$ cat config.mk
export PLATFORM = ihp-sg13g2
export DESIGN_NAME = fetch_controller
export DESIGN_NICKNAME = d
export VERILOG_FILES = /design/src/rtl/fetch_controller.sv
export SDC_FILE = /design/constraint.sdc
export NUM_CORES = 1
export LEC_CHECK = 0
export BUFFER_PORTS_ARGS = -buffer_cell sg13g2_buf_2
export CAP_MARGIN = 20
export CELL_PAD_IN_SITES_DETAIL_PLACEMENT = 1
export CELL_PAD_IN_SITES_GLOBAL_PLACEMENT = 1
export CORE_MARGIN = 25
export CORE_UTILIZATION = 40
export DETAILED_ROUTE_END_ITERATION = 12
export PLACE_DENSITY_LB_ADDON = 0.1
export SETUP_SLACK_MARGIN = 0.1
export SYNTH_ARGS = -nofsm -noshare
export SYNTH_HDL_FRONTEND = slang
export SYNTH_SLANG_ARGS = --single-unit
$ cat constraint.sdc
create_clock -name clk -period 2.09 [get_ports clk]
set_clock_uncertainty 0.15 [all_clocks]
set_input_delay 0.1045 -clock clk [delete_from_list [all_inputs] [get_ports clk]]
set_output_delay 0.1045 -clock clk [all_outputs]
set_load 0.01 [all_outputs]
$ cat src/rtl/fetch_controller.sv
// Instruction-fetch stage: PC register, IF/ID pipeline register and fetch counter.
// Define FETCH_HALT_EN to stop fetching at end of memory instead of wrapping PC to 0.
module fetch_controller #(
    parameter int unsigned IMEM_BYTES = 160,
    parameter logic [63:0] RESET_PC   = 64'd0
) (
    input  logic        clk,
    input  logic        reset,
    input  logic        stall,
    input  logic        branch_taken,
    input  logic [63:0] branch_target,
    output logic [63:0] Inst_Address,
    input  logic [31:0] Instruction_in,
    output logic [63:0] IFID_PC,
    output logic [31:0] IFID_Instruction,
    output logic        IFID_Valid,
    output logic        halted,
    output logic [31:0] fetch_count
);

    localparam logic [63:0] LAST_WORD = 64'(IMEM_BYTES - 4);
    localparam logic [31:0] NOP       = 32'h00000013;

    typedef enum logic {RUN, HALT} state_t;

    state_t      state, state_n;
    logic [63:0] pc, pc_n, ifid_pc_n;
    logic [31:0] instr_n, count_n;
    logic        valid_n;
    logic [63:0] br_pc, pc_plus4;

    assign br_pc        = {branch_target[63:2], 2'b00};
    assign pc_plus4     = pc + 64'd4;
    assign Inst_Address = pc;

    always_ff @(posedge clk or negedge reset) begin
        if (!reset) begin
            state            <= RUN;
            pc               <= RESET_PC;
            IFID_PC          <= '0;
            IFID_Instruction <= NOP;
            IFID_Valid       <= 1'b0;
            fetch_count      <= '0;
        end else begin
            state            <= state_n;
            pc               <= pc_n;
            IFID_PC          <= ifid_pc_n;
            IFID_Instruction <= instr_n;
            IFID_Valid       <= valid_n;
            fetch_count      <= count_n;
        end
    end

    // Priority: redirect, then HALT/stall hold, then normal advance.
    always_comb begin
        state_n   = state;
        pc_n      = pc;
        ifid_pc_n = IFID_PC;
        instr_n   = IFID_Instruction;
        valid_n   = IFID_Valid;
        count_n   = fetch_count;
        if (branch_taken) begin
            pc_n    = br_pc;
            instr_n = NOP;
            valid_n = 1'b0;
`ifdef FETCH_HALT_EN
            if (state == HALT && br_pc > LAST_WORD) state_n = HALT;
            else                                    state_n = RUN;
`endif
        end else if (state == RUN && !stall) begin
`ifdef FETCH_HALT_EN
            if (pc > LAST_WORD) begin
                state_n = HALT;
                valid_n = 1'b0;
            end else begin
                ifid_pc_n = pc;
                instr_n   = Instruction_in;
                valid_n   = 1'b1;
                count_n   = fetch_count + 32'd1;
                pc_n      = pc_plus4;
            end
`else
            ifid_pc_n = pc;
            instr_n   = Instruction_in;
            valid_n   = 1'b1;
            count_n   = fetch_count + 32'd1;
            pc_n      = (pc_plus4 > LAST_WORD) ? '0 : pc_plus4;
`endif
        end
    end

`ifdef FETCH_HALT_EN
    assign halted = (state == HALT);
`else
    assign halted = 1'b0;
`endif

endmodule
$ cat ihp-sg13g2_excerpts/config.mk
# From ihp-sg13g2/config.mk (excerpt)
# A value set with ?= is a default, which the design's own settings replace.
export DONT_USE_CELLS += \
sg13g2_lgcp_1 \
sg13g2_sighold \
sg13g2_slgcp_1 \
sg13g2_dfrbp_2
export IO_PLACER_V ?= Metal2
export IO_PLACER_H ?= Metal3
export MIN_ROUTING_LAYER    ?= Metal2
export MAX_ROUTING_LAYER    ?= Metal5
$ cat ihp-sg13g2_excerpts/tech.lef
# From ihp-sg13g2/lef/sg13g2_tech.lef (excerpt)
LAYER Metal2
  TYPE ROUTING ;
  DIRECTION VERTICAL ;
  PITCH 0.48 ;
  WIDTH 0.20 ;
END Metal2
LAYER Metal3
  TYPE ROUTING ;
  DIRECTION HORIZONTAL ;
  PITCH 0.42 ;
  WIDTH 0.20 ;
END Metal3
LAYER Metal4
  TYPE ROUTING ;
  DIRECTION VERTICAL ;
  PITCH 0.48 ;
  WIDTH 0.20 ;
END Metal4
LAYER Metal5
  TYPE ROUTING ;
  DIRECTION HORIZONTAL ;
  PITCH 0.42 ;
  WIDTH 0.20 ;
END Metal5
# From ihp-sg13g2/lef/sg13g2_stdcell.lef (excerpt)
SITE CoreSite
  CLASS CORE ;
  SIZE 0.48 BY 3.78 ;
END CoreSite
$ cat ihp-sg13g2_excerpts/setRC.tcl
# From ihp-sg13g2/setRC.tcl (excerpt)
# Resistance in kohm and capacitance in pF, per um of wire. Final timing uses extracted values instead.
set_layer_rc -layer Metal2 -resistance 2.53519E-03 -capacitance 1.69121E-04
set_layer_rc -layer Metal3 -resistance 1.54329E-03 -capacitance 1.82832E-04
set_layer_rc -layer Metal4 -resistance 6.31424E-04 -capacitance 1.66454E-04
set_layer_rc -layer Metal5 -resistance 6.84051E-04 -capacitance 8.57431E-05
set_wire_rc -signal -resistance 2.07259E-03 -capacitance 1.73072E-04
set_wire_rc -clock -resistance 2.48603E-03 -capacitance 1.44812E-04
$ cat ihp-sg13g2_excerpts/cells.lib
/* Excerpt of the cell library that the flow read, with its values unchanged. Cells: for some kinds
   of gate, the type with the most total area after synthesis (run 1). Some cells of the worst setup
   path after synthesis (run 1) are included. Some of that path's arcs have their delay table, in
   full. Of an arc's conditions, only those that set its delay on the path are kept. Everything else
   is left out. */
/* ihp-sg13g2/lib/sg13g2_stdcell_typ_1p20V_25C.lib */
library (sg13g2_stdcell_typ_1p20V_25C) {
  delay_model : table_lookup;
  capacitive_load_unit (1,pf);
  leakage_power_unit : "1pW";
  time_unit : "1ns";
  voltage_unit : "1V";
  nom_temperature : 25;
  nom_voltage : 1.2;
  operating_conditions (sg13g2_stdcell_typ_1p20V_25C) {
    process : 1;
    temperature : 25;
    voltage : 1.2;
  }
  lu_table_template (TIMING_DELAY_7x7ds1) {
    variable_1 : input_net_transition;
    variable_2 : total_output_net_capacitance;
  }
  cell (sg13g2_buf_1) {
    area : 7.2576;
    cell_leakage_power : 110.317;
    pin (X) {
      direction : "output";
      function : "A";
      max_capacitance : 0.3;
    }
    pin (A) {
      direction : "input";
      capacitance : 0.00226339;
    }
  }
  cell (sg13g2_buf_8) {
    area : 23.5872;
    pin (X) {
      direction : "output";
      function : "A";
      max_capacitance : 2.4;
      timing () {
        related_pin : "A";
        timing_sense : positive_unate;
        timing_type : combinational;
        cell_fall (TIMING_DELAY_7x7ds1) {
          index_1 ("0.0186, 0.0966, 0.174, 0.3294, 0.6408, 1.263, 2.5074");
          index_2 ("0.001, 0.1872, 0.312, 0.5184, 0.864, 1.44, 2.4");
          values ( \
            "0.0630408, 0.128584, 0.164302, 0.222447, 0.319423, 0.480942, 0.749679", \
            "0.100198, 0.166951, 0.202729, 0.260967, 0.357986, 0.519298, 0.787991", \
            "0.124937, 0.193854, 0.229647, 0.287936, 0.384826, 0.546217, 0.814808", \
            "0.160674, 0.234479, 0.270332, 0.328381, 0.425315, 0.58644, 0.855168", \
            "0.209615, 0.292884, 0.329405, 0.386781, 0.483137, 0.643491, 0.912004", \
            "0.270826, 0.368124, 0.405768, 0.465241, 0.5607, 0.720198, 0.98756", \
            "0.347584, 0.465706, 0.509064, 0.569767, 0.666411, 0.82741, 1.09411" \
          );
        }
      }
    }
    pin (A) {
      direction : "input";
      capacitance : 0.00856578;
    }
  }
  cell (sg13g2_dfrbpq_1) {
    area : 48.9888;
    cell_leakage_power : 510.516;
    pin (Q) {
      direction : "output";
      function : "IQ";
      max_capacitance : 0.3;
    }
    pin (CLK) {
      direction : "input";
      capacitance : 0.00276968;
    }
    pin (D) {
      direction : "input";
      capacitance : 0.00141962;
    }
    pin (RESET_B) {
      direction : "input";
      capacitance : 0.00508666;
    }
    ff (IQ,IQN) {
      clear : "RESET_B'";
      clocked_on : "CLK";
      next_state : "D";
    }
  }
  cell (sg13g2_mux2_1) {
    area : 18.144;
    cell_leakage_power : 246.339;
    pin (X) {
      direction : "output";
      function : "(!S*A0)+(S*A1)";
      max_capacitance : 0.3;
    }
    pin (A0) {
      direction : "input";
      capacitance : 0.00278055;
    }
    pin (A1) {
      direction : "input";
      capacitance : 0.00288461;
    }
    pin (S) {
      direction : "input";
      capacitance : 0.00505031;
    }
  }
  cell (sg13g2_mux2_2) {
    area : 19.9584;
    pin (X) {
      direction : "output";
      function : "(!S*A0)+(S*A1)";
      max_capacitance : 0.6;
      timing () {
        related_pin : "S";
        timing_sense : positive_unate;
        timing_type : combinational;
        when : "(!A0 * A1)";
        cell_rise (TIMING_DELAY_7x7ds1) {
          index_1 ("0.0186, 0.0966, 0.174, 0.3294, 0.6408, 1.263, 2.5074");
          index_2 ("0.001, 0.0468, 0.078, 0.1296, 0.216, 0.36, 0.6");
          values ( \
            "0.0927207, 0.17039, 0.214471, 0.286467, 0.406589, 0.60618, 0.938443", \
            "0.127029, 0.205277, 0.24937, 0.32148, 0.441399, 0.64093, 0.972935", \
            "0.152754, 0.232461, 0.276707, 0.348743, 0.468754, 0.668196, 1.00041", \
            "0.191936, 0.275266, 0.319387, 0.39156, 0.511796, 0.711203, 1.04342", \
            "0.249436, 0.339375, 0.383924, 0.45592, 0.575975, 0.775503, 1.10763", \
            "0.326198, 0.430028, 0.475827, 0.54837, 0.668062, 0.867424, 1.19925", \
            "0.425322, 0.550393, 0.599639, 0.673898, 0.793937, 0.993335, 1.32478" \
          );
        }
      }
    }
    pin (A0) {
      direction : "input";
      capacitance : 0.00277208;
    }
    pin (A1) {
      direction : "input";
      capacitance : 0.00287527;
    }
    pin (S) {
      direction : "input";
      capacitance : 0.00504218;
    }
  }
  cell (sg13g2_nand2_1) {
    area : 7.2576;
    cell_leakage_power : 81.2456;
    pin (Y) {
      direction : "output";
      function : "!(A*B)";
      max_capacitance : 0.3;
    }
    pin (A) {
      direction : "input";
      capacitance : 0.00288593;
    }
    pin (B) {
      direction : "input";
      capacitance : 0.00297812;
    }
  }
  cell (sg13g2_nand4_1) {
    area : 10.8864;
    pin (Y) {
      direction : "output";
      function : "!(A*B*C*D)";
      max_capacitance : 0.3;
      timing () {
        related_pin : "C";
        timing_sense : negative_unate;
        timing_type : combinational;
        cell_fall (TIMING_DELAY_7x7ds1) {
          index_1 ("0.0186, 0.0966, 0.174, 0.3294, 0.6408, 1.263, 2.5074");
          index_2 ("0.001, 0.0234, 0.039, 0.0648, 0.108, 0.18, 0.3");
          values ( \
            "0.0791897, 0.257114, 0.379621, 0.581898, 0.920276, 1.48483, 2.42468", \
            "0.10484, 0.287102, 0.410026, 0.612881, 0.951772, 1.51633, 2.45636", \
            "0.122763, 0.31317, 0.436788, 0.639716, 0.978718, 1.5433, 2.48382", \
            "0.149237, 0.359991, 0.487556, 0.692292, 1.03187, 1.59691, 2.53813", \
            "0.184844, 0.43981, 0.57861, 0.793643, 1.13878, 1.70466, 2.64554", \
            "0.231357, 0.56474, 0.728882, 0.968928, 1.3381, 1.91894, 2.86522", \
            "0.305536, 0.750595, 0.96008, 1.24848, 1.67121, 2.30329, 3.28792" \
          );
        }
      }
    }
    pin (A) {
      direction : "input";
      capacitance : 0.00287103;
    }
    pin (B) {
      direction : "input";
      capacitance : 0.00301034;
    }
    pin (C) {
      direction : "input";
      capacitance : 0.00302907;
    }
    pin (D) {
      direction : "input";
      capacitance : 0.00299934;
    }
  }
  cell (sg13g2_o21ai_1) {
    area : 9.072;
    cell_leakage_power : 126.64;
    pin (Y) {
      direction : "output";
      function : "!((A1+A2)*B1)";
      max_capacitance : 0.3;
    }
    pin (A1) {
      direction : "input";
      capacitance : 0.00337155;
    }
    pin (A2) {
      direction : "input";
      capacitance : 0.0033406;
    }
    pin (B1) {
      direction : "input";
      capacitance : 0.00320963;
    }
  }
}
# --- Word-level counts from Yosys, hierarchy flattened ---
# Index checks and enable logic that the tools add are counted.
totals:
  regBits: 193
  in_bits: 100
  elab_cells: 19
op_classes:
  add_sub_neg: 2
  order_cmp: 1
  n_mux: 7
  n_bitwise: 1
  n_reduce_logical: 3
op_table:
  columns: ["cell", "n"]
  rows:
  - ["2-to-1 mux 64 bit", 3]
  - ["adder 64 x 3 -> 64 bit (second input constant)", 1]
  - ["> comparator 64 x 8 -> 1 bit (second input constant)", 1]
  - ["2-to-1 mux 32 bit", 2]
  - ["adder 32 x 1 -> 32 bit (second input constant)", 1]
  - ["2-to-1 mux 1 bit", 2]
  - ["AND reduction 2 bit", 1]
  - ["nonzero test 2 bit", 1]
  - ["logical NOT 1 bit", 1]
  - ["inverter 1 bit", 1]

# --- Longest topological paths before layout ---
# Gate-level depths: netlist (run 1).
logic_depth:
  ltp_word: 5
  ltp_mapped: 12

# --- Worst setup path before layout (run 1) ---
# Ideal clock, no wire load.
synth_path:
  path_kind: "reg2reg"
  startpoint: "register pc[4] (netlist: Inst_Address[4])"
  endpoint: "register pc[2] (netlist: Inst_Address[2])"
  arrival_time_ps: 1694
  required_ps: 1811
  path_slack_ps: 118
  stages_incl_launch_ff: 12
  path_buffers: 3
  synth_period_minus_slack_ps: 1972
  cell_sequence: "dfrbpq_1 > buf_8 > nand3_1 > buf_4 > or4_2 > buf_8 > nor4_2 > mux2_2 > nand4_1 > nor4_2 > nand3_1 > o21ai_1"
synth_between:
  elab_chain_len: 5
synth_rtl:
  columns: ["element", "line", "source"]
  rows:
  - ["from (decl)", "27", "logic [63:0] pc, pc_n, ifid_pc_n;"]
  - ["from (signal assigned)", "46", "pc <= pc_n;"]
  - ["adder 64 x 3 -> 64 bit", "33", "assign pc_plus4 = pc + 64'd4;"]
  - ["> comparator 64 x 8 -> 1 bit", "87", "pc_n = (pc_plus4 > LAST_WORD) ? '0 : pc_plus4;"]
  - ["2-to-1 mux 64 bit", "87", null]
  - ["2-to-1 mux 64 bit", "70", "end else if (state == RUN && !stall) begin"]
  - ["2-to-1 mux 64 bit", "62", "if (branch_taken) begin"]
# No other way between the ends. The select of a mux whose other input is x is not followed.
# A chain may end at the register's enable or synchronous reset.

# --- Worst setup path after layout (run 1) ---
layout_path:
  startpoint: "register pc[12] (netlist: Inst_Address[12])"
  endpoint: "register pc[2] (netlist: Inst_Address[2])"
# The elaborated chain is that of the path after synthesis.

# --- The excerpt's cells in the synthesized netlist (run 1) ---
synth_cell_usage:
  columns: ["cell_type", "n", "area_um2"]
  rows:
  - ["dfrbpq_1", 189, 9258.9]
  - ["nand2_1", 171, 1241.0]
  - ["mux2_1", 64, 1161.2]
  - ["o21ai_1", 68, 616.9]
  - ["buf_1", 58, 420.9]
  - ["nand4_1", 34, 370.1]
  - ["buf_8", 11, 259.5]
  - ["mux2_2", 4, 79.8]
  - ["types not in the excerpt (26)", 306, 3225.7]
  - ["total", 905, 16634.1]

# --- Worst setup path after synthesis (run 1), arc by arc ---
# Ideal clock, no wire load.
synth_path_start:
  path_kind: "reg2reg"
  launch_clock_arrival_ns: 0.0000
synth_path_arcs:
  columns: ["cell_type", "pins", "edge_in_out", "in_slew_ns", "load_pF", "arc_delay_ns"]
  rows:
  - ["dfrbpq_1", "CLK -> Q", "rise -> rise", 0.0000, 0.0187, 0.1988]
  - ["buf_8", "A -> X", "rise -> rise", 0.0851, 0.0211, 0.0961]
  - ["nand3_1", "C -> Y", "rise -> fall", 0.0271, 0.0036, 0.0754]
  - ["buf_4", "A -> X", "fall -> fall", 0.0558, 0.0165, 0.0911]
  - ["or4_2", "A -> X", "fall -> fall", 0.0289, 0.0114, 0.2592]
  - ["buf_8", "A -> X", "fall -> fall", 0.0670, 0.0359, 0.0985]
  - ["nor4_2", "A -> Y", "fall -> rise", 0.0304, 0.0171, 0.2118]
  - ["mux2_2", "S -> X", "rise -> rise", 0.2078, 0.0062, 0.1705]
  - ["nand4_1", "C -> Y", "rise -> fall", 0.0361, 0.0054, 0.1197]
  - ["nor4_2", "D -> Y", "fall -> rise", 0.0984, 0.0155, 0.1756]
  - ["nand3_1", "B -> Y", "rise -> fall", 0.1953, 0.0032, 0.1152]
  - ["o21ai_1", "A2 -> Y", "fall -> rise", 0.0730, 0.0014, 0.0820]
synth_path_end:
  arrival_time_ns: 1.6940
  required_ns: 1.8115
  path_slack_ns: 0.1175

==> results of run 1 <==
==> flip-flops by register name, summed over array words and instances, names as in the netlist <==
signal	cells
fetch_count	32
IFID_Valid	1
IFID_Instruction	32
IFID_PC	62
Inst_Address	62
==> critical path, cell delays in order, from the launching register on <==
cell      delay [ns]
dfrbpq_1        0.18
nand4_1         0.16
buf_1           0.11
or4_2           0.25
buf_8           0.11
nor3_2          0.18
nand4_1         0.20
a22oi_1         0.11
and4_2          0.23
nand3_1         0.10
o21ai_1         0.09
==> logic make-up (layout without fill, tap and decap cells) <==
| family | after synthesis | count (layout) |
|---|---|---|
| other | 1 | 5 |
| and+or+nand+nor | 377 | 377 |
| xor gates and xnor gates | 42 | 42 |
| muxes | 68 | 68 |
| AOI/OAI and AO/OA | 124 | 124 |
| buffers and inverters | 104 | 637 |
| DFF | 189 | 189 |
==> worst min-delay path by stage <==
stage / slack [ns] / from / depth (start not counted) / to
after floorplan: 0.05 / reset / 0 / IFID_Instruction[0]
after global placement: 0.12 / branch_target[62] / 3 / Inst_Address[62]
after detailed placement: 0.12 / branch_target[40] / 3 / Inst_Address[40]
after CTS: 0.09 / branch_target[32] / 4 / Inst_Address[32]
after global routing: 0.09 / branch_target[62] / 4 / Inst_Address[62]
final: 0.12 / branch_target[29] / 4 / Inst_Address[29]
==> cells in the mapped netlist, drive strengths merged (18+ instances only) <==
master / number
inv: 18
mux2: 68
o21ai: 68
nand3: 26
xnor2: 26
nand2: 171
nor2: 20
nand2b: 31
dfrbpq: 189
and2: 20
nand4: 34
buf: 86
a21oi: 36
==> layer usage <==
metal | global-route usage | vias to the layer above | part of all wire | wire length [um]
Metal5 | 0 | - | 0 | 0
Metal4 | 0.000268 | 0 | 0.0085 | 402
Metal3 | 0.159 | 75 | 0.47 | 22000
Metal2 | 0.228 | 3969 | 0.53 | 24900
Metal1 | - | 4316 | - | -
==> area by class of cell <==
type / count / area, um2 / share of cell area
tie: 5 / 36.3 / 0.00157
timing repair buffer: 567 / 5680 / 0.246
sequential: 189 / 9270 / 0.401
multi-input combinational: 611 / 6490 / 0.281
clock inverter: 3 / 16.3 / 0.000707
clock buffer: 49 / 1500 / 0.0651
inverter: 18 / 98.0 / 0.00424
==> report_power, final <==
group	switching [mW]	total [mW]	internal, mW
Clock	1.15	3.43	2.28
Sequential	0.167	5.48	5.31
Combinational	0.550	1.13	0.582
Total	1.87	10.0	8.17
==> through the flow <==
| stage | setup TNS [ns] | util | total power [mW] | setup slack (ns) |
|---|---|---|---|---|
| floorplan | 0 | - | 5.95 | 0.118 |
| global placement | 0 | 0.478 | 6.49 | 0.0713 |
| detailed placement | -0.0231 | 0.478 | 6.51 | -0.0231 |
| CTS | 0 | 0.562 | 10.1 | 0.0838 |
| global route | -0.189 | 0.568 | 10.4 | -0.0702 |
| finish | 0 | 0.568 | 10.0 | 0.0734 |
==> repair_timing <==
action	4_1_cts	5_1_grt
endpoints found under the setup margin	6	24
hold endpoints to repair	103	0
pin swaps	18	30
setup buffers	9	18
resized for setup	16	14
hold buffers	107	0
==> results by group, run 1 <==
Outcome
  – Status: finished with violations
  – Failing checks: max-fanout violations

Critical path
  – Crit Path Class: reg2reg
  – Worst r2r path cells: 10
  – Crit path capture: Inst_Address[2]
  – RR Endpoint: Inst_Address[2]
  – Nature of the critical path startpoint: register
  – Flop2flop setup slack: 0.07 ns
  – Crit. End Element: register
  – CP startpoint: Inst_Address[12]
  – Reg2reg start: Inst_Address[12]
  – Crit path max fanout: 8
  – Worst EP required: around 2.2 ns
  – Critical path data arrival time: 2.11 ns

Logic synthesis
  – Cell Area, Synth: 16600 um2
  – Register area share after synthesis: 0.557
  – Compound-Gate Fraction of Synth Area: 0.0713
  – XOR/XNOR share of the synthesized area: 0.0366
  – Seq cells post-synth: roughly 190
  – Main combinational cell family by area after synthesis: simple AND/OR/NAND/NOR gates
  – Top-area cell type share of the netlist area: 0.557
  – Syn Area/Cell: 18.4 um2
  – Ranking of synthesized cells by area: dfrbpq_1 (56%), nand2_1 (7.5%), mux2_1 (7.0%)
  – Unique masters post-synth: 34
  – Post-synthesis mux area share: 0.0746
  – Syn. warnings: 1
  – Dominant synthesized flop cell: dfrbpq_1
  – Mapped Cells: roughly 910
  – Leading area contributor after synthesis: dfrbpq_1
  – Simple-gate share of the synthesized area: 0.201

Placed design
  – Post-DP Area: a little under 20000 um2
  – Final Wtd Congestion: approximately 0.59
  – Final HPWL DP: around 36 mm
  – Dpl cells: between 1000 and 1500
  – Port Buffers: 286

Clocking
  – CTS tree: done
  – CTS buffer count: 49
  – Clock Latency Late Sink: 0.38 ns
  – Clock buffer depth: 3
  – CTS H-Tree Depth: 5
  – Clk sinks: between 150 and 200
  – Clk slew on worst S/H paths: around 0.030 ns
  – Clock tree root buffer cell: buf_8

Run
  – Max Cap Violations: 0

Cells and area
  – Ratio of cells with drive above 1 in the final layout: 0.265
  – Nets: 1541
  – Ant diodes: 0
  – Most common cell after layout, fill and taps aside: buf_2
  – Commonest cells after routing, fill and taps aside: buf_2 (295), dfrbpq_1 (184), nand2_1 (171)
  – Post-Layout Cell Count: 1442
  – Post-route cell area: roughly 23000 um2
  – Fill count: 2602
  – Area Growth Syn to Fin: 38.8%

Drt
  – Total Wirelength: approximately 47 mm
  – DRC viols: 0
  – DRT Pass-1 Iters: 4
  – Drt first-iter violations: approximately 380
  – Antenna-violating nets left: 0
  – Via count: 8360
  – WL per Instance: 32.8 um
  – Via/cell ratio: between 5 and 6

Pwr
  – VDD IR-drop max: 9.12 mV
  – PwrDens: roughly 430 nW/um2
  – Pleak: 1150 nW

STA
  – FMAX: 496 MHz
  – Final setup viols: 0
  – Final hold viol count: 0
  – Number of max-slew violations in the final report: 0
  – Hold Slack: 0.122 ns
  – Period utilisation layout: 0.965
  – RSZ-0062 raised after global routing: yes
  – Final min period: 2.02 ns
  – Relative slew slack: 0.897
  – Max-fanout violation count: 1
  – Worst-margin pin slew: 0.259 ns

Global route
  – Largest net degree at the start of global routing: 17
  – Gr usage total: 0.0951
  – Grt total ovfl: 0
  – Global-route wire length before repair: between 70 and 80 mm
  – Initial antenna violation count: 0
  – Vias in the first global route: 9171

Floorplanning
  – Die area: 64500 um2
  – Row count: between 50 and 60
  – Ports: slightly below 300
  – Die X: about 250 um
  – Die Ht: 254 um
  – Initial Utilization: 0.409
  – # Taps: 0
  – Core Area: 40700 um2

Min path
  – Min-Delay Path Class: in2reg
No activity file was read; power rests on OpenSTA's default activity.
==> inputs of run 2 (changes only) <==
--- a/config.mk
+++ b/config.mk
@@ -5,6 +5,7 @@
 export SDC_FILE = /design/constraint.sdc
 export NUM_CORES = 1
 export LEC_CHECK = 0
+export ABC_AREA = 1
 export BUFFER_PORTS_ARGS = -buffer_cell sg13g2_buf_2
 export CAP_MARGIN = 20
 export CELL_PAD_IN_SITES_DETAIL_PLACEMENT = 1
==> run 2 against run 1 <==
  * The flow finishes with violations (max-fanout violations, negative setup slack)
  * First-iteration DRC count rose by 18%
  * Wire length rose by 3.6%
  * Final area fell by 0.98%
  * Cell count rose by 8.7%
  * Critical path type unchanged
  * Clock power barely moved
  * Flip-flop and latch count did not move
  * Via count rose by 3.0%
  * Sequential power fell by 1%
  * Largest power group unchanged
  * Hold slack got worse by 0.10 ns
  * Global-route usage rose by 0.77 points
  * Die area fell by 3.4%
==> results by group, run 2 <==
Global route
  – Largest net degree at the start of global routing: 17
  – Initial antenna violation count: 0
  – Global-route wire length before repair: 72.5 mm
  – Grt total ovfl: 0
  – Gr usage total: 0.103
  – Vias in the first global route: 9528

Pwr
  – Switching share of power: 0.191
  – Final Power: 9.95 mW
  – Internal: 8.04 mW
  – VDD IR-drop max: roughly 6 mV
  – Pleak: ~1000 nW
  – Reg power frac: 0.543
  – Clock share of power: 0.347
  – PwrDens: 435 nW/um2
  – P_sw: about 1.9 mW
  – Combinational fraction of design power: 0.110

Critical path
  – Nature of the critical path startpoint: register
  – Worst r2r path cells: 17
  – Worst EP required: 2.20 ns
  – Critical path data arrival time: between 2 and 2.5 ns
  – Crit path max fanout: 6
  – RR Endpoint: Inst_Address[7]
  – Crit. End Element: register
  – Reg2reg start: Inst_Address[5]
  – Flop2flop setup slack: -0.05 ns
  – Crit Path Class: reg2reg

Run
  – Max Cap Violations: 0

Cells and area
  – Commonest cells after routing, fill and taps aside: buf_2 (300), nand2_1 (187), dfrbpq_1 (182)
  – Nets: roughly 1700
  – Area of the multi-input gates: 5830 um2
  – Area Growth Syn to Fin: 43.4%
  – Most common cell after layout, fill and taps aside: buf_2
  – Ant diodes: 0
  – Storage cell area: 9270 um2
  – Fill count: 2600
  – Ratio of cells with drive above 1 in the final layout: 0.265
  – Post-route cell area: 22900 um2

Placed design
  – Port Buffers: 286
  – Final Wtd Congestion: 0.566
  – Final HPWL DP: 37.2 mm
  – Post-DP Area: around 19000 um2

Drt
  – DRT Pass-1 Iters: 4
  – Via count: 8611
  – DRC viols: 0
  – WL per Instance: 31.2 um
  – Total Wirelength: 48.9 mm
  – Antenna-violating nets left: 0
  – Drt first-iter violations: around 450
  – Via/cell ratio: 5.49

Clocking
  – Clock Latency Late Sink: roughly 0.37 ns
  – Clock buffer depth: 3
  – Clk sinks: ~190
  – Clock tree root buffer cell: buf_8
  – CTS buffer count: 49
  – Clk slew on worst S/H paths: 0.03 ns
  – CTS tree: done
  – CTS H-Tree Depth: 5

Floorplanning
  – Initial Utilization: 0.408
  – Die X: ~250 um
  – Ports: 294
  – # Taps: 0
  – Die Ht: roughly 250 um
  – Core Area: 39100 um2
  – Die area: between 60000 and 70000 um2
  – Row count: 52

STA
  – Worst-margin pin slew: roughly 0.26 ns
  – RSZ-0062 raised after global routing: yes
  – Final min period: 2.14 ns
  – Final hold viol count: 0
  – Number of max-slew violations in the final report: 0
  – Setup ws final: -0.0533 ns
  – Final setup viols: 6
  – Relative slew slack: 0.896
  – Setup TNS: -0.245 ns
  – Period utilisation layout: 1.03
  – FMAX: 467 MHz
  – Max-fanout violation count: 1

Outcome
  – Status: finished with violations
  – Failing checks: max-fanout violations, negative setup slack

Min path
  – Hold path depth: 6
  – Min-Delay Path Class: in2reg
  – Critical hold path startpoint: stall
  – Hold Path End: Inst_Address[7]

Logic synthesis
  – Most common cell in the netlist: nand2_1
  – Ranking of synthesized cells by area: dfrbpq_1 (58%), nand2_1 (8.9%), nor2_1 (5.5%)
  – Unique masters post-synth: 30
  – Dominant synthesized flop cell: dfrbpq_1
  – Mapped Cells: between 1000 and 1500
  – Most common library cells after synthesis: nand2_1 (196), dfrbpq_1 (189), nor2_1 (120), inv_1 (119), o21ai_1 (95)
  – Register area share after synthesis: 0.581
  – Syn Area/Cell: 15.9 um2
  – Syn. warnings: 1
  – Leading area contributor after synthesis: dfrbpq_1
  – Top-area cell type share of the netlist area: 0.581
  – Cell Area, Synth: around 16000 um2
  – Seq cells post-synth: 189
run 2: changes by cell type after synthesis, moves of 16 or more:
| cell | previous run | this run |
|---|---|---|
| mux2_1 | 64 | 2 |
| and2_1 | 20 | 1 |
| and4_1 | 16 | 0 |
| nand2_1 | 171 | 196 |
| nand2b_1 | 31 | 6 |
| nor2_1 | 20 | 120 |
| inv_1 | 18 | 119 |
| a21oi_1 | 36 | 74 |
| o21ai_1 | 68 | 95 |
| buf_1 | 58 | 39 |
| nand4_1 | 34 | 11 |
run 2: area by class of cell:
| cell class | count | area share |
|---|---|---|
| Clock buffer | 51 | 0.0664 |
| Clock inverter | 3 | 0.000714 |
| Timing Repair Buffer | 551 | 0.242 |
| Tie cell | 5 | 0.00159 |
| Sequential cell | 189 | 0.405 |
| Inverter | 121 | 0.0292 |
| Multi-Input combinational cell | 648 | 0.255 |
run 2: worst max-delay path: stages, from the launching register on:
cell	delay, ns
dfrbpq_1	0.19
inv_2	0.05
buf_1	0.09
nor3_2	0.10
nand4_1	0.13
buf_1	0.11
nor3_2	0.09
nand3_1	0.11
buf_4	0.11
nor3_2	0.13
xnor2_1	0.13
nand3_1	0.09
nor2_1	0.08
nand3_1	0.11
nor3_2	0.13
buf_8	0.10
nand3_1	0.07
nand2_1	0.05
run 2: per-stage QoR:
step	hold slack, ns	util	setup WS [ns]	cells
final	0.0190	0.585	-0.0533	1568
after global routing	0.0103	0.585	-0.255	1568
after CTS	0.00777	0.582	-0.0593	1562
after detailed placement	0.123	0.495	-0.193	1392
after global placement	0.119	0.495	-0.119	1392
after floorplan	0.0501	-	0.0583	1005
run 2: cell families (layout without fill, tap and decap cells):
kind of cell / after synthesis / in the layout / synth area share
simple gates: 430 / 430 / 0.218
flops: 189 / 189 / 0.581
compound gates: 176 / 176 / 0.101
buf+inv: 163 / 726 / 0.0612
xor+xnor: 40 / 40 / 0.0364
mux: 2 / 2 / 0.00228
other cells: 1 / 5 / 0.000455
run 2: worst max path at each step:
stage	from	end	slack, ns	cells after the start
6_report	Inst_Address[5]	Inst_Address[7]	-0.05	17
5_1_grt	Inst_Address[5]	Inst_Address[4]	-0.25	17
4_1_cts	Inst_Address[3]	Inst_Address[7]	-0.06	16
3_5_place_dp	Inst_Address[17]	Inst_Address[7]	-0.19	17
3_3_place_gp	Inst_Address[17]	Inst_Address[6]	-0.12	17
2_1_floorplan	Inst_Address[14]	Inst_Address[5]	0.06	15
run 2: power groups by stage:
| stage | Sequential, mW | Combinational, mW | Clock [mW] |
|---|---|---|---|
| finish | 5.40 | 1.10 | 3.45 |
| global route | 5.43 | 1.21 | 3.64 |
| CTS | 5.40 | 1.10 | 3.48 |
| detailed placement | 5.43 | 0.967 | 0 |
| global placement | 5.43 | 0.949 | 0 |
| floorplan | 5.48 | 0.314 | 0 |
run 2: repair_timing:
action	4_1_cts	5_1_grt
gates resized for setup	17	19
hold buffers	103	1
pin swaps	9	5
setup endpoints to repair	11	15
hold endpoints to repair	100	5
setup buffers	13	6
run 2: routing by layer:
layer / wire, um / vias up / global-route usage
Metal5: 0 / - / 0
Metal4: 729 / 0 / 0.00168
Metal2: 26700 / 4049 / 0.257
Metal1: - / 4487 / -
Metal3: 21500 / 75 / 0.162
==> inputs of run 3 (changes only) <==
--- a/config.mk
+++ b/config.mk
@@ -14,6 +14,7 @@
 export CORE_UTILIZATION = 40
 export DETAILED_ROUTE_END_ITERATION = 12
 export PLACE_DENSITY_LB_ADDON = 0.1
+export RECOVER_POWER = 25
 export SETUP_SLACK_MARGIN = 0.1
 export SYNTH_ARGS = -nofsm -noshare
 export SYNTH_HDL_FRONTEND = slang
==> run 3 against run 2 <==
  * The run still ends with max-fanout violations, negative setup slack unresolved
  * Global-route usage unchanged
  * Sequential power about the same
  * Cell count is the same
  * Via count unchanged
==> results by group, run 3 (same netlist as run 2, synthesis figures left out) <==
Run
  – Max Cap Violations: 0

Pwr
  – VDD IR-drop max: 6.08 mV
  – PwrDens: around 440 nW/um2
  – Pleak: 1030 nW
  – Final Power: 9.95 mW

STA
  – Max-fanout violation count: 1
  – FMAX: 466 MHz
  – Setup TNS: -0.255 ns
  – Final setup viols: 6
  – Final hold viol count: 0
  – Final min period: 2.14 ns
  – Setup ws final: -0.0547 ns
  – Worst-margin pin slew: 0.289 ns
  – Period utilisation layout: 1.03
  – Relative slew slack: 0.885
  – Number of max-slew violations in the final report: 0
  – RSZ-0062 raised after global routing: yes
  – Hold Slack: 0.0182 ns

Critical path
  – Crit Path Class: reg2reg
  – CP cell instances: inv_2 > buf_1 > nor3_2 > nand4_1 > buf_1 > nor3_2 > nand3_1 > buf_4 > nor3_2 > xnor2_1 > nand3_1 > nor2_1 > nand3_1 > nor3_2 > buf_8 > nand3_1 > nand2_1
  – Worst EP required: around 2.2 ns
  – Nature of the critical path startpoint: register
  – Flop2flop setup slack: -0.05 ns
  – Crit. End Element: register
  – Critical path data arrival time: 2.25 ns
  – CP max-delay cell: dfrbpq_1
  – Max incr delay on CP: around 0.19 ns
  – Crit path max fanout: 6

Drt
  – Highest routed layer: Metal4
  – Via count: about 8600
  – Drt first-iter violations: 412
  – Antenna-violating nets left: 0
  – Total Wirelength: 49.0 mm
  – Via/cell ratio: 5.49
  – WL per Instance: 31.2 um
  – Metal4 wire len: between 800 and 900 um
  – DRT Pass-1 Iters: 4
  – Metal3 routed WL: about 21 mm
  – DRC viols: 0
  – Metal2 Wirelength: 26.6 mm

Clocking
  – Clock tree root buffer cell: buf_8
  – CTS H-Tree Depth: 5
  – CTS tree: done
  – Clk sinks: 189
  – CTS buffer count: 49
  – Clock Latency Late Sink: 0.37 ns
  – Clock buffer depth: 3
  – Clk slew on worst S/H paths: 0.03 ns

Global route
  – Vias in the first global route: approximately 9500
  – Initial antenna violation count: 0
  – Global-route wire length before repair: 72.5 mm
  – Largest net degree at the start of global routing: 17
  – Grt total ovfl: 0
  – Gr usage total: 0.103

Placed design
  – Final HPWL DP: 37.2 mm
  – Final Wtd Congestion: between 0.5 and 0.6
  – Worst slack, placed: -0.193 ns
  – Port Buffers: around 290
  – Post-DP Area: 19300 um2

Cells and area
  – Most common cell after layout, fill and taps aside: buf_2
  – Commonest cells after routing, fill and taps aside: buf_2 (296), nand2_1 (188), dfrbpq_1 (182)
  – Fill count: 2602
  – Area Growth Syn to Fin: 43.4%
  – Nets: between 1500 and 2000
  – Ratio of cells with drive above 1 in the final layout: 0.262
  – Post-route cell area: about 23000 um2
  – Ant diodes: 0

Floorplanning
  – Die Ht: roughly 250 um
  – Die area: between 60000 and 70000 um2
  – # Taps: 0
  – Row count: 52
  – Initial Utilization: 0.408
  – Die X: 250 um
  – Core Area: slightly below 40000 um2
  – Ports: 294

Min path
  – Min-Delay Path Class: in2reg

Outcome
  – Failing checks: max-fanout violations, negative setup slack
  – Status: finished with violations
-- run 3: final timing paths --
path                                   end             from  cells past startpoint
min in group asynchronous      IFID_PC[54]            reset                      2
max                        Inst_Address[7]  Inst_Address[5]                     17
min                        Inst_Address[7]            stall                      6
min reg2reg                fetch_count[27]  fetch_count[27]                      1
max reg2reg                Inst_Address[7]  Inst_Address[5]                     17
max in group asynchronous      IFID_PC[25]            reset                      4
-- run 3: area by class of cell --
cell class | instances | area, um2 | share of cell area
Timing Repair Buffer | 551 | 5520 | 0.241
Clock inverter | 3 | 16.3 | 0.000715
Inverter | 121 | 668 | 0.0292
Sequential cell | 189 | 9270 | 0.406
Tie cell | 5 | 36.3 | 0.00159
Multi-Input combinational cell | 648 | 5830 | 0.255
Clock buffer | 51 | 1520 | 0.0664
-- run 3: worst max-delay path: cells and delay by family, from the launching register on --
kind	cells	cell delay (ns)
AND/OR/NAND/NOR	11	1.09
buffers and inverters	5	0.46
flip-flops	1	0.19
XOR/XNOR	1	0.13
-- run 3: what timing repair did --
action                     CTS  global route
hold endpoints to repair   100             5
setup endpoints to repair   11            15
hold buffers               103             1
setup buffers               13             6
pin swaps                    9             5
resized for setup           17            19
cloned                       0             0
-- run 3: power breakdown --
group | internal (mW) | total (mW) | switching, mW
sequential | 5.25 | 5.40 | 0.148
clock | 2.29 | 3.45 | 1.16
combinational | 0.503 | 1.09 | 0.590
-- run 3: per-layer routing --
layer / GRT usage / vias up
Metal3: 0.162 / 79
Metal5: 0 / -
Metal2: 0.257 / 4045
Metal4: 0.00168 / 0
Metal1: - / 4487
-- run 3: stage by stage --
stage | utilization | instances
3_3_place_gp | 0.495 | 1392
5_1_grt | 0.585 | 1568
4_1_cts | 0.582 | 1562
3_5_place_dp | 0.495 | 1392
6_report | 0.585 | 1568
2_1_floorplan | - | 1005
